## config.mk

```make
export PLATFORM = ihp-sg13g2
export DESIGN_NAME = framebuffer_stream_dma_writer
export DESIGN_NICKNAME = d
export VERILOG_FILES = /design/src/rtl/framebuffer_stream_dma_writer.sv
export SDC_FILE = /design/constraint.sdc
export NUM_CORES = 1
export LEC_CHECK = 0
export BUFFER_PORTS_ARGS = -buffer_cell sg13g2_buf_2
export CAP_MARGIN = 20
export CELL_PAD_IN_SITES_DETAIL_PLACEMENT = 1
export CELL_PAD_IN_SITES_GLOBAL_PLACEMENT = 1
export CORE_MARGIN = 24
export CORE_UTILIZATION = 35
export DETAILED_ROUTE_END_ITERATION = 16
export HOLD_SLACK_MARGIN = 0.06
export PLACE_DENSITY_LB_ADDON = 0.1
export SLEW_MARGIN = 20
export SYNTH_ARGS = -nofsm -noshare
export SYNTH_HDL_FRONTEND = slang
export SYNTH_SLANG_ARGS = --single-unit
export TNS_END_PERCENT = 100
```

## constraint.sdc

```tcl
create_clock -name clk -period 1.77 [get_ports clk]
set_input_delay 0.354 -clock clk [delete_from_list [all_inputs] [get_ports clk]]
set_output_delay 0.354 -clock clk [all_outputs]
set_load 0.03 [all_outputs]
```

## src/rtl/framebuffer_stream_dma_writer.sv

```systemverilog
// rtl/framebuffer_stream_dma_writer.sv - AXIS frame-tile stream to AXI4 INCR burst writer
//
// Purpose: accepts one committed frame-tile stream, buffers up to BURST_LEN
// beats so the burst length is known up front, then writes each chunk as one
// AXI4 INCR burst starting at a programmable base address. The final burst
// carries only the beats that remain.
//
// Optional feature macro: FRAMEBUFFER_STREAM_DMA_WRITER_RESP_CHECK_EN
//   defined     - a non-OKAY bresp sets sticky error, the rest of the stream is
//                 discarded and no further bursts are issued.
//   not defined - bresp is ignored and error is held at 0.
//
// Ports:
//   clk, reset                 clock, synchronous active-high reset
//   cmdStart, cmdBaseAddr      start pulse and destination byte address
//   busy, done, error          status: in progress, completion pulse, sticky resp error
//   s_axis_*                   input stream (tvalid/tready/tlast/tdata)
//   m_axi_aw*                  write address channel
//   m_axi_w*                   write data channel
//   m_axi_b*                   write response channel
module framebuffer_stream_dma_writer #(
    parameter int STREAM_WIDTH = 32,
    parameter int ADDR_WIDTH   = 32,
    parameter int BURST_LEN    = 16
) (
    input  logic                      clk,
    input  logic                      reset,
    input  logic                      cmdStart,
    input  logic [ADDR_WIDTH-1:0]     cmdBaseAddr,
    output logic                      busy,
    output logic                      done,
    output logic                      error,
    input  logic                      s_axis_tvalid,
    output logic                      s_axis_tready,
    input  logic                      s_axis_tlast,
    input  logic [STREAM_WIDTH-1:0]   s_axis_tdata,
    output logic                      m_axi_awvalid,
    input  logic                      m_axi_awready,
    output logic [ADDR_WIDTH-1:0]     m_axi_awaddr,
    output logic [7:0]                m_axi_awlen,
    output logic [2:0]                m_axi_awsize,
    output logic [1:0]                m_axi_awburst,
    output logic                      m_axi_wvalid,
    input  logic                      m_axi_wready,
    output logic [STREAM_WIDTH-1:0]   m_axi_wdata,
    output logic [STREAM_WIDTH/8-1:0] m_axi_wstrb,
    output logic                      m_axi_wlast,
    input  logic                      m_axi_bvalid,
    output logic                      m_axi_bready,
    input  logic [1:0]                m_axi_bresp
);

    localparam int BYTES = STREAM_WIDTH / 8;
    localparam int SHIFT = $clog2(BYTES);
    // count must reach BURST_LEN itself, so it needs one bit more than an index
    localparam int CW    = $clog2(BURST_LEN) + 1;
    localparam int IW    = (BURST_LEN > 1) ? $clog2(BURST_LEN) : 1;

    typedef enum logic [2:0] {
        S_IDLE,
        S_FILL,
        S_ADDR,
        S_DATA,
        S_RESP,
        S_SKIP
    } state_t;

    state_t                  state_q;
    logic [CW-1:0]           count_q;
    logic [IW-1:0]           rd_idx_q;
    logic                    frame_last_q;
    logic [ADDR_WIDTH-1:0]   cur_addr_q;
    logic                    busy_q;
    logic                    done_q;
    logic                    error_q;
    logic                    tready_q;
    logic                    awvalid_q;
    logic [ADDR_WIDTH-1:0]   awaddr_q;
    logic [7:0]              awlen_q;
    logic                    wvalid_q;
    logic [STREAM_WIDTH-1:0] wdata_q;
    logic                    wlast_q;
    logic                    bready_q;

    logic [STREAM_WIDTH-1:0] mem_q [BURST_LEN];

    logic                    beat_fire_d;
    logic [CW-1:0]           count_inc_d;
    logic [CW-1:0]           last_idx_d;
    logic [ADDR_WIDTH-1:0]   next_addr_d;
    logic                    resp_bad_d;

    assign beat_fire_d = s_axis_tvalid & tready_q;
    assign count_inc_d = count_q + CW'(1);
    assign last_idx_d  = count_q - CW'(1);
    assign next_addr_d = cur_addr_q + (ADDR_WIDTH'(count_q) << SHIFT);

`ifdef FRAMEBUFFER_STREAM_DMA_WRITER_RESP_CHECK_EN
    assign resp_bad_d = m_axi_bresp != 2'b00;
`else
    logic unused_bresp;
    assign unused_bresp = ^m_axi_bresp;
    assign resp_bad_d   = 1'b0;
`endif

    // Burst buffer: no reset needed, contents are only read after being written
    always_ff @(posedge clk) begin
        if (state_q == S_FILL && beat_fire_d) begin
            mem_q[count_q[IW-1:0]] <= s_axis_tdata;
        end
    end

    always_ff @(posedge clk) begin
        if (reset) begin
            state_q      <= S_IDLE;
            count_q      <= '0;
            rd_idx_q     <= '0;
            frame_last_q <= 1'b0;
            cur_addr_q   <= '0;
            busy_q       <= 1'b0;
            done_q       <= 1'b0;
            error_q      <= 1'b0;
            tready_q     <= 1'b0;
            awvalid_q    <= 1'b0;
            awaddr_q     <= '0;
            awlen_q      <= '0;
            wvalid_q     <= 1'b0;
            wdata_q      <= '0;
            wlast_q      <= 1'b0;
            bready_q     <= 1'b0;
        end else begin
            done_q <= 1'b0;
            case (state_q)
                S_IDLE: begin
                    if (cmdStart) begin
                        cur_addr_q   <= cmdBaseAddr;
                        error_q      <= 1'b0;
                        busy_q       <= 1'b1;
                        count_q      <= '0;
                        frame_last_q <= 1'b0;
                        tready_q     <= 1'b1;
                        state_q      <= S_FILL;
                    end
                end
                S_FILL: begin
                    if (beat_fire_d) begin
                        count_q <= count_inc_d;
                        // Close the burst on tlast or when the buffer is full;
                        // awlen is the pre-increment count (beats - 1).
                        if (s_axis_tlast || count_inc_d == CW'(BURST_LEN)) begin
                            tready_q     <= 1'b0;
                            frame_last_q <= s_axis_tlast;
                            awvalid_q    <= 1'b1;
                            awaddr_q     <= cur_addr_q;
                            awlen_q      <= 8'(count_q);
                            state_q      <= S_ADDR;
                        end
                    end
                end
                S_ADDR: begin
                    if (m_axi_awready) begin
                        awvalid_q <= 1'b0;
                        wvalid_q  <= 1'b1;
                        wdata_q   <= mem_q[0];
                        wlast_q   <= (count_q == CW'(1));
                        // rd_idx points at the beat to present after the next handshake
                        rd_idx_q  <= IW'(1);
                        state_q   <= S_DATA;
                    end
                end
                S_DATA: begin
                    if (m_axi_wready) begin
                        if (wlast_q) begin
                            wvalid_q <= 1'b0;
                            wlast_q  <= 1'b0;
                            bready_q <= 1'b1;
                            state_q  <= S_RESP;
                        end else begin
                            wdata_q  <= mem_q[rd_idx_q];
                            wlast_q  <= (CW'(rd_idx_q) == last_idx_d);
                            rd_idx_q <= rd_idx_q + IW'(1);
                        end
                    end
                end
                S_RESP: begin
                    if (m_axi_bvalid) begin
                        bready_q <= 1'b0;
                        if (resp_bad_d) begin
                            error_q <= 1'b1;
                            if (frame_last_q) begin
                                done_q  <= 1'b1;
                                busy_q  <= 1'b0;
                                state_q <= S_IDLE;
                            end else begin
                                tready_q <= 1'b1;
                                state_q  <= S_SKIP;
                            end
                        end else if (frame_last_q) begin
                            done_q  <= 1'b1;
                            busy_q  <= 1'b0;
                            state_q <= S_IDLE;
                        end else begin
                            cur_addr_q <= next_addr_d;
                            count_q    <= '0;
                            tready_q   <= 1'b1;
                            state_q    <= S_FILL;
                        end
                    end
                end
                S_SKIP: begin
                    // Swallow the rest of the stream after a failed burst
                    if (beat_fire_d && s_axis_tlast) begin
                        tready_q <= 1'b0;
                        done_q   <= 1'b1;
                        busy_q   <= 1'b0;
                        state_q  <= S_IDLE;
                    end
                end
                default: state_q <= S_IDLE;
            endcase
        end
    end

    assign busy          = busy_q;
    assign done          = done_q;
    assign error         = error_q;
    assign s_axis_tready = tready_q;
    assign m_axi_awvalid = awvalid_q;
    assign m_axi_awaddr  = awaddr_q;
    assign m_axi_awlen   = awlen_q;
    assign m_axi_awsize  = 3'(SHIFT);
    assign m_axi_awburst = 2'b01;
    assign m_axi_wvalid  = wvalid_q;
    assign m_axi_wdata   = wdata_q;
    assign m_axi_wstrb   = '1;
    assign m_axi_wlast   = wlast_q;
    assign m_axi_bready  = bready_q;

endmodule

```

-- Yosys cells after proc, flatten, opt, wreduce, memory -nomap -nowiden
Memory sizes are Yosys's and may differ from the RTL's. A register that Yosys moved wholly into a read port is not among the register bits.
Index checks and enable logic that the tools add are counted.
- $add $sub $neg: 4
- equal/unequal tests: 19
- reductions and logical operators: 24
- mux-type cells: 65
- bitwise logic cells: 1
- operators by type and width (operator ; number):
    $mux 32 ; 6
    $pmux 32 s2 ; 2
    $add 32x7->32 ; 1
    $mux 1 ; 29
    $mux 3 ; 8
    $reduce_and 4->1 ; 6
    $mux 4 ; 5
    $mux 5 ; 4
    $ne 2x2->1 const B ; 10
    $pmux 3 s6 ; 1
    $pmux 5 s3 ; 1
    $pmux 1 s2 ; 6
    $reduce_and 5->1 ; 2
    $reduce_bool 2->1 ; 5
    $pmux 4 s2 ; 1
    $reduce_and 8->1 ; 1
    $reduce_and 7->1 ; 1
    $eq 3x2->1 const B ; 2
    $eq 3x3->1 const B ; 2
    $reduce_and 3->1 ; 2
    $reduce_bool 3->1 ; 2
    $add 5x1->5 const B ; 1
    $eq 4x5->1 ; 1
    $eq 5x1->1 const B ; 1
    12 further kinds ; 13
- word-level logic and storage cells: 129
- output and inout port bits: 89
- flip-flop bits (word level): 121
- RAM bits: 512
- input port bits: 74
- memories: 1
- memories (name ; words ; width ; read ports ; clocked after Yosys merged registers in ; wr ports ; RTL line ; source):
    mem_q ; 16 ; 32 ; 2 ; 1 ; 1 ; 85 ; logic [STREAM_WIDTH-1:0] mem_q [BURST_LEN];

-- Longest topological paths before layout
Gate-level depths: netlist of run 1.
- depth after elaboration: 6
- depth in mapped cells: 10
- mapped depth without buffers: 6

-- Worst setup path after synthesis of run 1
OpenSTA, ideal clock, no wires.
- path kind: input-to-reg
- from: in s_axis_tvalid
- to: mem mem_q[5][10]
- required time: 1652 ps
- buffers on the path: 4
- slack: 353 ps
- setup time: 118 ps
- cell stages on the path: 9
- data arrival time: 1299 ps
- cell sequence: and2_1 > buf_8 > nand4_1 > buf_4 > nor3_2 > nand2_2 > buf_4 > buf_16 > mux2_1
- longest elaborated chain between the ends: 4
- ends and longest elaborated chain (element ; RTL line ; source):
    start, declared ; 33 ; input logic s_axis_tvalid,
    $and 1x1->1 ; 93 ; assign beat_fire_d = s_axis_tvalid & tready_q;
    $logic_and 1x1->1 ; 108 ; if (state_q == S_FILL && beat_fire_d) begin
    $mux 1 ; 108 ;
    $mux 1 (implied by the code) ; 109 ; mem_q[count_q[IW-1:0]] <= s_axis_tdata;
    end, declared ; 85 ;
Every way passes these cells.

-- Final worst setup path of run 1
- from: reg state_q[2]
- to: mem mem_q[9][20]
- longest elaborated chain between the ends: 4
- ends and longest elaborated chain (element ; RTL line ; source):
    start, declared ; 68 ; state_t state_q;
    start signal, assigned ; 115 ; state_q <= S_IDLE;
    start signal, assigned ; 142 ; state_q <= S_FILL;
    start signal, assigned ; 156 ; state_q <= S_ADDR;
    $eq 3x1->1 ; 108 ;
    $logic_and 1x1->1 ; 108 ;
    $mux 1 ; 108 ;
    $mux 1 (implied by the code) ; 109 ;
Every way passes these cells.

==> results of run 1 <==
## per-stage QoR
step                      setup slack [ns]  utilization [%]  std cells
after floorplan                      0.353                -       3025
after global placement              0.0146             39.0       3233
after detailed placement            0.0197             39.0       3233
after CTS                            0.117             41.7       3331
after global routing               0.00322             41.7       3331
final                                0.139             41.7       3331
## cell families after synthesis
family | Yosys count
AO/OA/AOI/OAI | 321
XOR/XNOR | 11
other | 2
buffers and inverters | 333
flip-flops | 637
multiplexers | 686
AND/OR/NAND/NOR | 387
## final cells by class
cell class,count,area share (%)
flip-flops and latches,637,46.3
tie cells,650,7.00
repair buffers,521,7.58
multi-input cells,1405,32.4
inverters,20,0.164
clock buffers,98,6.56
## registers in the layout (all words and copies together), names as in the netlist, 3 cells and up, named ones only
name          cells
count_q           5
cur_addr_q       32
m_axi_awaddr     32
m_axi_awlen       5
m_axi_wdata      32
mem_q           512
rd_idx_q          4
state_q           3
## report_power, final
part	total (mW)	internal [mW]	switching [mW]
clock network	12.4	8.00	4.36
logic	1.64	0.799	0.839
registers	20.3	20.1	0.259
total	34.3	28.9	5.46
## how the worst max path moves through the flow
stage	slack, ns	to	startpoint	cells past startpoint
CTS	0.12	mem_q[11][31]$_DFFE_PP_	state_q[1]$_SDFFE_PP0P_	8
global route	0.003	mem_q[13][31]$_DFFE_PP_	state_q[2]$_SDFFE_PP0P_	8
global placement	0.01	mem_q[13][31]$_DFFE_PP_	s_axis_tvalid	9
detailed placement	0.02	mem_q[9][3]$_DFFE_PP_	s_axis_tvalid	9
finish	0.14	mem_q[9][20]$_DFFE_PP_	state_q[2]$_SDFFE_PP0P_	8
floorplan	0.35	mem_q[5][10]$_DFFE_PP_	s_axis_tvalid	9
## routing by layer
metal | track usage, % | up-vias
Metal2 | 18.7 | 9284
Metal5 | 0 | -
Metal3 | 13.1 | 111
Metal4 | 0.00205 | 0
Metal1 | - | 10386
## tightest hold or removal path: cells and delay by family
family | cells | cell delay (ns)
buf+inv | 1 | 0.06
compound gates | 1 | 0.05
simple gates | 1 | 0.03
## layout by cell type (no fill, tap or decap), types with 57 or more instances in the layout
master	instances
buf_16	97
buf_2	214
dfrbpq_1	637
buf_1	218
a21oi_1	177
mux2_1	548
nand2_1	177
tiehi	643
mux4_1	138
o21ai_1	96
buf_4	57
==> qor.csv, run 1 <==
stage,metric,value,unit
run_status,failing checks,max-fanout violations,
logic_synthesis,Synth top cells by count,"dfrbpq_1, mux2_1, a21oi_1, nand2_1",
setup_path,worst path cell trace,inv_1 -> nand4_1 -> buf_4 -> nor3_2 -> nand2_2 -> buf_8 -> buf_2 -> mux2_1,
detailed_routing,Metal2 WL,66.2,mm
placement,buffers added on ports,147,
logic_synthesis,post-synthesis mux area share,26.7,%
logic_synthesis,ys flop type,dfrbpq_1,
layout,area of the multi-input gates,21800,µm²
logic_synthesis,Cells after Synth,2377,
setup_path,CP endpoint kind,flip-flop,
setup_path,Worst path max stage delay,0.25,ns
die,die footprint,204000,µm²
pwr,pwr/cell area,510,nW/µm²
pwr,Total Power,34.3,mW
logic_synthesis,largest cells by area after synthesis,"dfrbpq_1, mux2_1, mux4_1",
timing,"Setup violations, final",0,
timing,Fin. Hold Viols,0,
cts,Max Buffers Root-to-Sink,3,
setup_path,crit start category,flip-flop,
setup_path,WP data required,1.99,ns
timing,max-fanout violation count,1,
detailed_routing,Vias/cell,5.94,
placement,dpl hpwl,94.1,mm
cts,H-tree depth,4,
layout,fin nets,3406,
setup_path,Crit path buffers/inverters,4,
timing,hold_ws,0.189,ns
detailed_routing,Routed Antenna Nets,0,
run_status,outcome,"finished, violations left",
cts,clock-pin transition on the worst setup and hold timing paths,0.03,ns
logic_synthesis,combinational family with the most area after synthesis,multiplexers,
logic_synthesis,"flops & latches, synth",637,
logic_synthesis,Synth area leader,dfrbpq_1,
layout,n_diodes,0,
setup_path,kind of critical path,reg2reg,
timing,final worst path period need,1.63,ns
detailed_routing,Metal3 WL,56.8,mm
layout,final instance area,67400,µm²
logic_synthesis,post-synth top area share,54.8,%
setup_path,"Slowest-stage cell, CP",dfrbpq_1,
setup_path,Critical Path AT,1.85,ns
min_path,hold endpoint,cur_addr_q[0]$_SDFFE_PP0P_,
global_route,Congestion Overflow GR,0,
cts,# clock sinks,637,
die,Well Taps,0,
min_path,worst hold stages,3,
detailed_routing,vias after detailed routing,19781,
layout,share of layout cells above drive strength 1,12.9,%
logic_synthesis,post-synthesis xor/xnor area fraction,0.280,%
timing,crit share post-route,92.1,%
timing,max frequency,613,MHz
cts,Resized cells post-CTS,0,
timing,max-slew violations,0,
logic_synthesis,Post-Syn Area,56900,µm²
global_route,first-pass GRT wire length,182,mm
logic_synthesis,post-synthesis compound-gate area fraction,5.39,%
global_route,number of global-route vias before repair,22329,
setup_path,worst-case reg-to-reg path depth,8,
layout,Area Overhead vs Synth,18.4,%
cts,Root Driver,buf_16,
pwr,Leakage,6050,nW
global_route,GRT Util Overall,7.83,%
logic_synthesis,Avg Synthesized Cell Area,24.0,µm²
timing,headroom to the max-slew limit,83.6,%
die,Starting Density,35.2,%
timing,Tightest Pin Transition,0.412,ns
die,DIE HEIGHT,451,µm
detailed_routing,drt first-iter violations,652,
cts,CTS buffer count,97,
pwr,VDD IR max,12300,µV
global_route,largest net degree at the start of global routing,17,
cts,hold_buf cts,0,
detailed_routing,total wire length,124,mm
detailed_routing,Metal4 WL,563,µm
logic_synthesis,"count leader, synth",dfrbpq_1,
flow_run,Max Cap Viol,0,
timing,Setup Skew,0.0122,ns
setup_path,Worst R2R Setup Slack,0.14,ns
logic_synthesis,post-synthesis sequential area ratio,54.8,%
layout,Layout fillers,10249,
logic_synthesis,Ys Warns,1,
global_route,initial antenna violation count,0,
cts,Post-CTS Setup Inserts,0,
cts,Worst-Skew Late Latency,0.35,ns
cts,CTS tree,done,
die,chip width,451,µm
detailed_routing,Max Used Layer,Metal4,
setup_path,CP Max Fanout,8,
detailed_routing,routed len/inst,37.1,µm
min_path,worst min path class,in2reg,
min_path,min-delay src,cmdBaseAddr[0],
timing,Post-Route Setup TNS,0,ns
die,Rows,106,
timing,RSZ-0062 raised after global routing,false,
setup_path,"delay-heaviest family, CP",buffers and inverters,
placement,routability congestion estimate,0.522,
setup_path,Worst R2R End,mem_q[9][20]$_DFFE_PP_,
die,CORE AREA,162000,µm²
logic_synthesis,simple-gate share of the synthesized area,5.98,%
layout,flip-flop and latch area,31200,µm²
logic_synthesis,Yosys cell types,40,
detailed_routing,DRT Pass-1 Iters,4,
placement,Placed Area,63000,µm²
setup_path,RR Startpoint,state_q[2]$_SDFFE_PP0P_,
die,Top Ports,163,
detailed_routing,Post-route DRC,0,
No activity file was read; power rests on OpenSTA's default activity.
==> inputs of run 2 (changes only) <==
--- a/config.mk
+++ b/config.mk
@@ -14,6 +14,7 @@
 export DETAILED_ROUTE_END_ITERATION = 16
 export HOLD_SLACK_MARGIN = 0.06
 export PLACE_DENSITY_LB_ADDON = 0.1
+export REMOVE_ABC_BUFFERS = 1
 export SLEW_MARGIN = 20
 export SYNTH_ARGS = -nofsm -noshare
 export SYNTH_HDL_FRONTEND = slang
==> qor.csv, run 2 (same netlist as run 1, synthesis figures left out) <==
stage,metric,value,unit
setup_path,RR Startpoint,state_q[2]$_SDFFE_PP0P_,
setup_path,Worst R2R End,cur_addr_q[11]$_SDFFE_PP0P_,
pwr,Leakage,6050,nW
layout,share of layout cells above drive strength 1,13.4,%
die,die footprint,204000,µm²
die,CORE AREA,162000,µm²
timing,Tightest Pin Transition,0.386,ns
layout,"commonest cells after routing, fill and taps aside","tiehi, dfrbpq_1, mux2_1",
placement,routability congestion estimate,0.522,
timing,Final WS setup,0.132,ns
timing,final worst path period need,1.64,ns
global_route,GRT Util Overall,7.78,%
global_route,largest net degree at the start of global routing,17,
setup_path,CP Max Fanout,7,
timing,max-fanout violation count,1,
setup_path,Worst R2R Setup Slack,0.13,ns
setup_path,WP data required,1.98,ns
layout,Layout fillers,10258,
timing,Post-Route Setup TNS,0,ns
timing,"Setup violations, final",0,
cts,Worst-Skew Late Latency,0.34,ns
cts,CTS buffer count,97,
layout,final instance area,67500,µm²
placement,buffers added on ports,147,
die,Rows,106,
cts,# clock sinks,637,
run_status,failing checks,max-fanout violations,
timing,Fin. Hold Viols,0,
setup_path,"delay-heaviest family, CP",simple AND/OR/NAND/NOR gates,
setup_path,kind of critical path,reg2reg,
timing,crit share post-route,92.5,%
layout,"commonest non-fill, non-tap cell in the layout",tiehi,
min_path,min-delay src,cmdBaseAddr[1],
placement,placed insts,3217,
setup_path,worst path cell trace,buf_1 -> nand3b_1 -> a21oi_2 -> buf_1 -> nand2_1 -> nor4_1 -> a22oi_1 -> a21oi_1,
layout,n_diodes,0,
setup_path,CP endpoint kind,flip-flop,
pwr,Sw Share,15.8,%
pwr,clock network power share,36.0,%
pwr,Flop pwr share,59.3,%
setup_path,Worst path max stage delay,0.26,ns
min_path,hold endpoint,cur_addr_q[1]$_SDFFE_PP0P_,
detailed_routing,Post-route DRC,0,
detailed_routing,vias after detailed routing,19605,
detailed_routing,DRT Pass-1 Iters,5,
layout,fin nets,3395,
global_route,initial antenna violation count,1,
pwr,sw power,5.40,mW
layout,Layout Utilization,41.8,%
run_status,outcome,"finished, violations left",
cts,CTS tree,done,
pwr,Comb power frac,4.7,%
layout,area of the multi-input gates,21800,µm²
setup_path,crit start category,flip-flop,
min_path,worst hold stages,3,
die,DIE HEIGHT,451,µm
timing,RSZ-0062 raised after global routing,false,
timing,hold_ws,0.192,ns
setup_path,"Slowest-stage cell, CP",dfrbpq_1,
cts,H-tree depth,4,
min_path,worst min path class,in2reg,
pwr,VDD IR max,11200,µV
global_route,Congestion Overflow GR,0,
layout,Area Overhead vs Synth,18.6,%
cts,Root Driver,buf_16,
cts,clock-pin transition on the worst setup and hold timing paths,0.03,ns
detailed_routing,Vias/cell,5.91,
timing,max frequency,611,MHz
layout,flip-flop and latch area,31200,µm²
layout,Final Non-Filler Cells,3320,
setup_path,Crit path buffers/inverters,2,
setup_path,worst-case reg-to-reg path depth,8,
die,Top Ports,163,
placement,dpl hpwl,92.9,mm
flow_run,Max Cap Viol,0,
timing,headroom to the max-slew limit,84.6,%
pwr,Pint,28.9,mW
detailed_routing,drt first-iter violations,652,
detailed_routing,routed len/inst,36.9,µm
pwr,pwr/cell area,508,nW/µm²
cts,Max Buffers Root-to-Sink,3,
timing,max-slew violations,0,
timing,Setup Skew,0.00803,ns
layout,max reg flops,512,
placement,dpl ws,-0.00292,ns
placement,Placed Area,63100,µm²
die,Starting Density,35.2,%
detailed_routing,Routed Antenna Nets,0,
setup_path,Critical Path AT,1.85,ns
global_route,number of global-route vias before repair,22276,
global_route,first-pass GRT wire length,181,mm
die,Well Taps,0,
pwr,Total Power,34.3,mW
setup_path,"Top cell by count, worst path",buf_1,
die,chip width,451,µm
detailed_routing,total wire length,122,mm
## run 2: metal layers
layer	vias to the layer above	wire length [µm]	global-route usage [%]
Metal1	10377	-	-
Metal2	9095	65600	18.7
Metal3	131	56100	12.9
Metal4	2	819	0
Metal5	-	4	0
## run 2: final cells by class
class                   count  area share, %
clock buffers              98           6.55
tie cells                 650           6.98
multi-input cells        1405           32.3
inverters                  20          0.164
repair buffers            510           7.76
flip-flops and latches    637           46.2
## run 2: worst max path at each step
stage | depth (start not counted) | startpoint | slack (ns) | endpoint
after floorplan | 6 | flip-flop | -2.31 | m_axi_wdata[10]$_SDFFE_PP0P_
after global placement | 8 | s_axis_tvalid | 0.02 | mem_q[13][18]$_DFFE_PP_
after detailed placement | 9 | s_axis_tvalid | -0.003 | mem_q[13][14]$_DFFE_PP_
after CTS | 8 | state_q[0]$_SDFFE_PP0P_ | 0.10 | mem_q[13][3]$_DFFE_PP_
after global routing | 8 | state_q[2]$_SDFFE_PP0P_ | 0.02 | cur_addr_q[11]$_SDFFE_PP0P_
final | 8 | state_q[2]$_SDFFE_PP0P_ | 0.13 | cur_addr_q[11]$_SDFFE_PP0P_
## run 2: power groups by stage
stage                     clock network (mW)  registers (mW)  logic (mW)
after global routing                    13.1            20.4        1.79
after floorplan                            0            20.4        1.07
after CTS                               12.6            20.3        1.60
after global placement                     0            20.5        1.58
final                                   12.4            20.3        1.60
after detailed placement                   0            20.5        1.59
## run 2: timing repair
action	4_1_cts	5_1_grt
resized for setup	0	1
setup buffers	0	5
setup endpoints to repair	0	22
hold buffers	0	0
## run 2: tightest hold or removal path, delay by kind of cell
| kind | cells | cell delay [ns] |
|---|---|---|
| buffers and inverters | 1 | 0.06 |
| AO/OA/AOI/OAI | 1 | 0.05 |
| AND/OR/NAND/NOR | 1 | 0.03 |
==> inputs of run 3 (changes only) <==
--- a/config.mk
+++ b/config.mk
@@ -9,10 +9,13 @@
 export CAP_MARGIN = 20
 export CELL_PAD_IN_SITES_DETAIL_PLACEMENT = 1
 export CELL_PAD_IN_SITES_GLOBAL_PLACEMENT = 1
+export CORE_ASPECT_RATIO = 0.75
 export CORE_MARGIN = 24
 export CORE_UTILIZATION = 35
+export CTS_BUF_LIST = sg13g2_buf_4 sg13g2_buf_8
 export DETAILED_ROUTE_END_ITERATION = 16
 export HOLD_SLACK_MARGIN = 0.06
+export MAX_ROUTING_LAYER = Metal4
 export PLACE_DENSITY_LB_ADDON = 0.1
 export REMOVE_ABC_BUFFERS = 1
 export SLEW_MARGIN = 20
==> qor.csv, run 3 (same netlist as run 1, synthesis figures left out) <==
stage,metric,value,unit
global_route,initial antenna violation count,0,
cts,# clock sinks,637,
detailed_routing,Routed Antenna Nets,0,
run_status,outcome,"finished, violations left",
die,Rows,91,
timing,max-slew violations,0,
layout,"commonest non-fill, non-tap cell in the layout",tiehi,
detailed_routing,DRT Pass-1 Iters,4,
timing,max-fanout violation count,1,
setup_path,"delay-heaviest family, CP",simple AND/OR/NAND/NOR gates,
global_route,largest net degree at the start of global routing,17,
timing,Final WS setup,0.112,ns
layout,max reg flops,512,
layout,Layout Utilization,41.0,%
pwr,pwr/cell area,453,nW/µm²
die,CORE AREA,160000,µm²
detailed_routing,Vias/cell,5.96,
placement,buffers added on ports,147,
cts,Worst-Skew Late Latency,0.39,ns
placement,dpl ws,-0.0385,ns
layout,fin nets,3414,
pwr,Leakage,6020,nW
setup_path,CP endpoint kind,flip-flop,
global_route,Congestion Overflow GR,0,
die,DIE HEIGHT,397,µm
layout,Layout fillers,10312,
cts,CTS tree,done,
timing,Setup Skew,0.00773,ns
detailed_routing,Post-route DRC,0,
min_path,worst hold stages,3,
layout,area of the multi-input gates,21800,µm²
timing,Post-Route Setup TNS,0,ns
min_path,worst min path class,in2reg,
setup_path,crit start category,flip-flop,
flow_run,Max Cap Viol,0,
cts,Root Driver,buf_8,
min_path,hold endpoint,cur_addr_q[1]$_SDFFE_PP0P_,
setup_path,WP data required,2.04,ns
detailed_routing,routed len/inst,38.4,µm
layout,flip-flop and latch area,31200,µm²
die,Top Ports,163,
timing,Tightest Pin Transition,0.392,ns
setup_path,Worst R2R End,cur_addr_q[21]$_SDFFE_PP0P_,
die,Starting Density,35.6,%
setup_path,"Top cell by count, worst path",a21oi_1,
layout,share of layout cells above drive strength 1,13.5,%
detailed_routing,drt first-iter violations,662,
run_status,failing checks,max-fanout violations,
setup_path,kind of critical path,reg2reg,
timing,RSZ-0062 raised after global routing,false,
placement,dpl hpwl,97.8,mm
cts,CTS buffer count,97,
timing,final worst path period need,1.66,ns
cts,Max Buffers Root-to-Sink,3,
setup_path,"Slowest-stage cell, CP",and4_1,
setup_path,RR Startpoint,cur_addr_q[10]$_SDFFE_PP0P_,
setup_path,Worst path max stage delay,0.34,ns
die,chip width,514,µm
timing,crit share post-route,93.7,%
setup_path,Worst R2R Setup Slack,0.11,ns
timing,Fin. Hold Viols,0,
detailed_routing,vias after detailed routing,19894,
cts,clock-pin transition on the worst setup and hold timing paths,0.03,ns
setup_path,Crit path buffers/inverters,1,
layout,"commonest cells after routing, fill and taps aside","tiehi, dfrbpq_1, mux2_1",
placement,routability congestion estimate,0.586,
die,die footprint,204000,µm²
global_route,GRT Util Overall,11.1,%
setup_path,worst path cell trace,and3_1 -> and4_1 -> buf_1 -> nand4_1 -> a21oi_1 -> mux2_1 -> a21oi_1,
setup_path,worst-case reg-to-reg path depth,7,
layout,Area Overhead vs Synth,15.2,%
setup_path,Critical Path AT,1.92,ns
die,Well Taps,0,
timing,hold_ws,0.140,ns
layout,n_diodes,0,
pwr,VDD IR max,15900,µV
timing,"Setup violations, final",0,
min_path,min-delay src,cmdBaseAddr[1],
detailed_routing,total wire length,128,mm
global_route,number of global-route vias before repair,22803,
global_route,first-pass GRT wire length,188,mm
setup_path,CP Max Fanout,8,
timing,headroom to the max-slew limit,84.4,%
timing,max frequency,603,MHz
cts,H-tree depth,4,
[run 3: changes by cell type in the layout (fill, tap and decap cells not counted), sizes merged]
cell / delta
buf: +18
inv: +2
[run 3: worst min-delay path, stage by stage]
cell     delay (ns)
buf_2          0.06
nand2_1        0.03
a21oi_1        0.05
[run 3: where the power goes]
group	switching (mW)	internal [mW]	total [mW]
logic	0.828	0.814	1.64
clock network	3.73	4.04	7.78
registers	0.246	20.0	20.3
total	4.81	24.9	29.7
[run 3: cell type report]
cell class                 count  area share, %
timing repair buffer         529           8.27
clock inverter                 2         0.0194
tie                          650           7.19
multi-input combinational   1405           33.3
inverter                      20          0.169
sequential                   637           47.6
clock buffer                  97           3.49
[run 3: metrics by stage]
stage          cells  power, mW  instance area (µm²)
5_1_grt         3340       30.6                65600
4_1_cts         3336       29.8                65600
2_1_floorplan   2712       21.5                57900
6_report        3340       29.7                65600
3_3_place_gp    3237       22.1                63200
3_5_place_dp    3237       22.1                63200
[run 3: worst max path at each step]
| stage | startpoint | end | cells past startpoint |
|---|---|---|---|
| after floorplan | flip-flop | m_axi_wdata[10]$_SDFFE_PP0P_ | 6 |
| after global placement | s_axis_tvalid | mem_q[1][18]$_DFFE_PP_ | 9 |
| after detailed placement | s_axis_tvalid | mem_q[1][18]$_DFFE_PP_ | 9 |
| after CTS | count_q[3]$_SDFFE_PP0P_ | mem_q[11][4]$_DFFE_PP_ | 7 |
| after global routing | count_q[3]$_SDFFE_PP0P_ | mem_q[11][4]$_DFFE_PP_ | 7 |
| final | cur_addr_q[10]$_SDFFE_PP0P_ | cur_addr_q[21]$_SDFFE_PP0P_ | 7 |
[run 3: timing repair]
item / 4_1_cts / 5_1_grt
pin swaps: 0 / 2
setup buffers: 0 / 4
gates resized for setup: 1 / 2
endpoints found under the setup margin: 1 / 64
hold buffers: 0 / 0
[run 3: metal layers]
| metal | routed length [µm] | GRT usage [%] |
|---|---|---|
| Metal3 | 63800 | 14.6 |
| Metal5 | 0 | - |
| Metal4 | 691 | 0.0443 |
| Metal2 | 63600 | 17.7 |
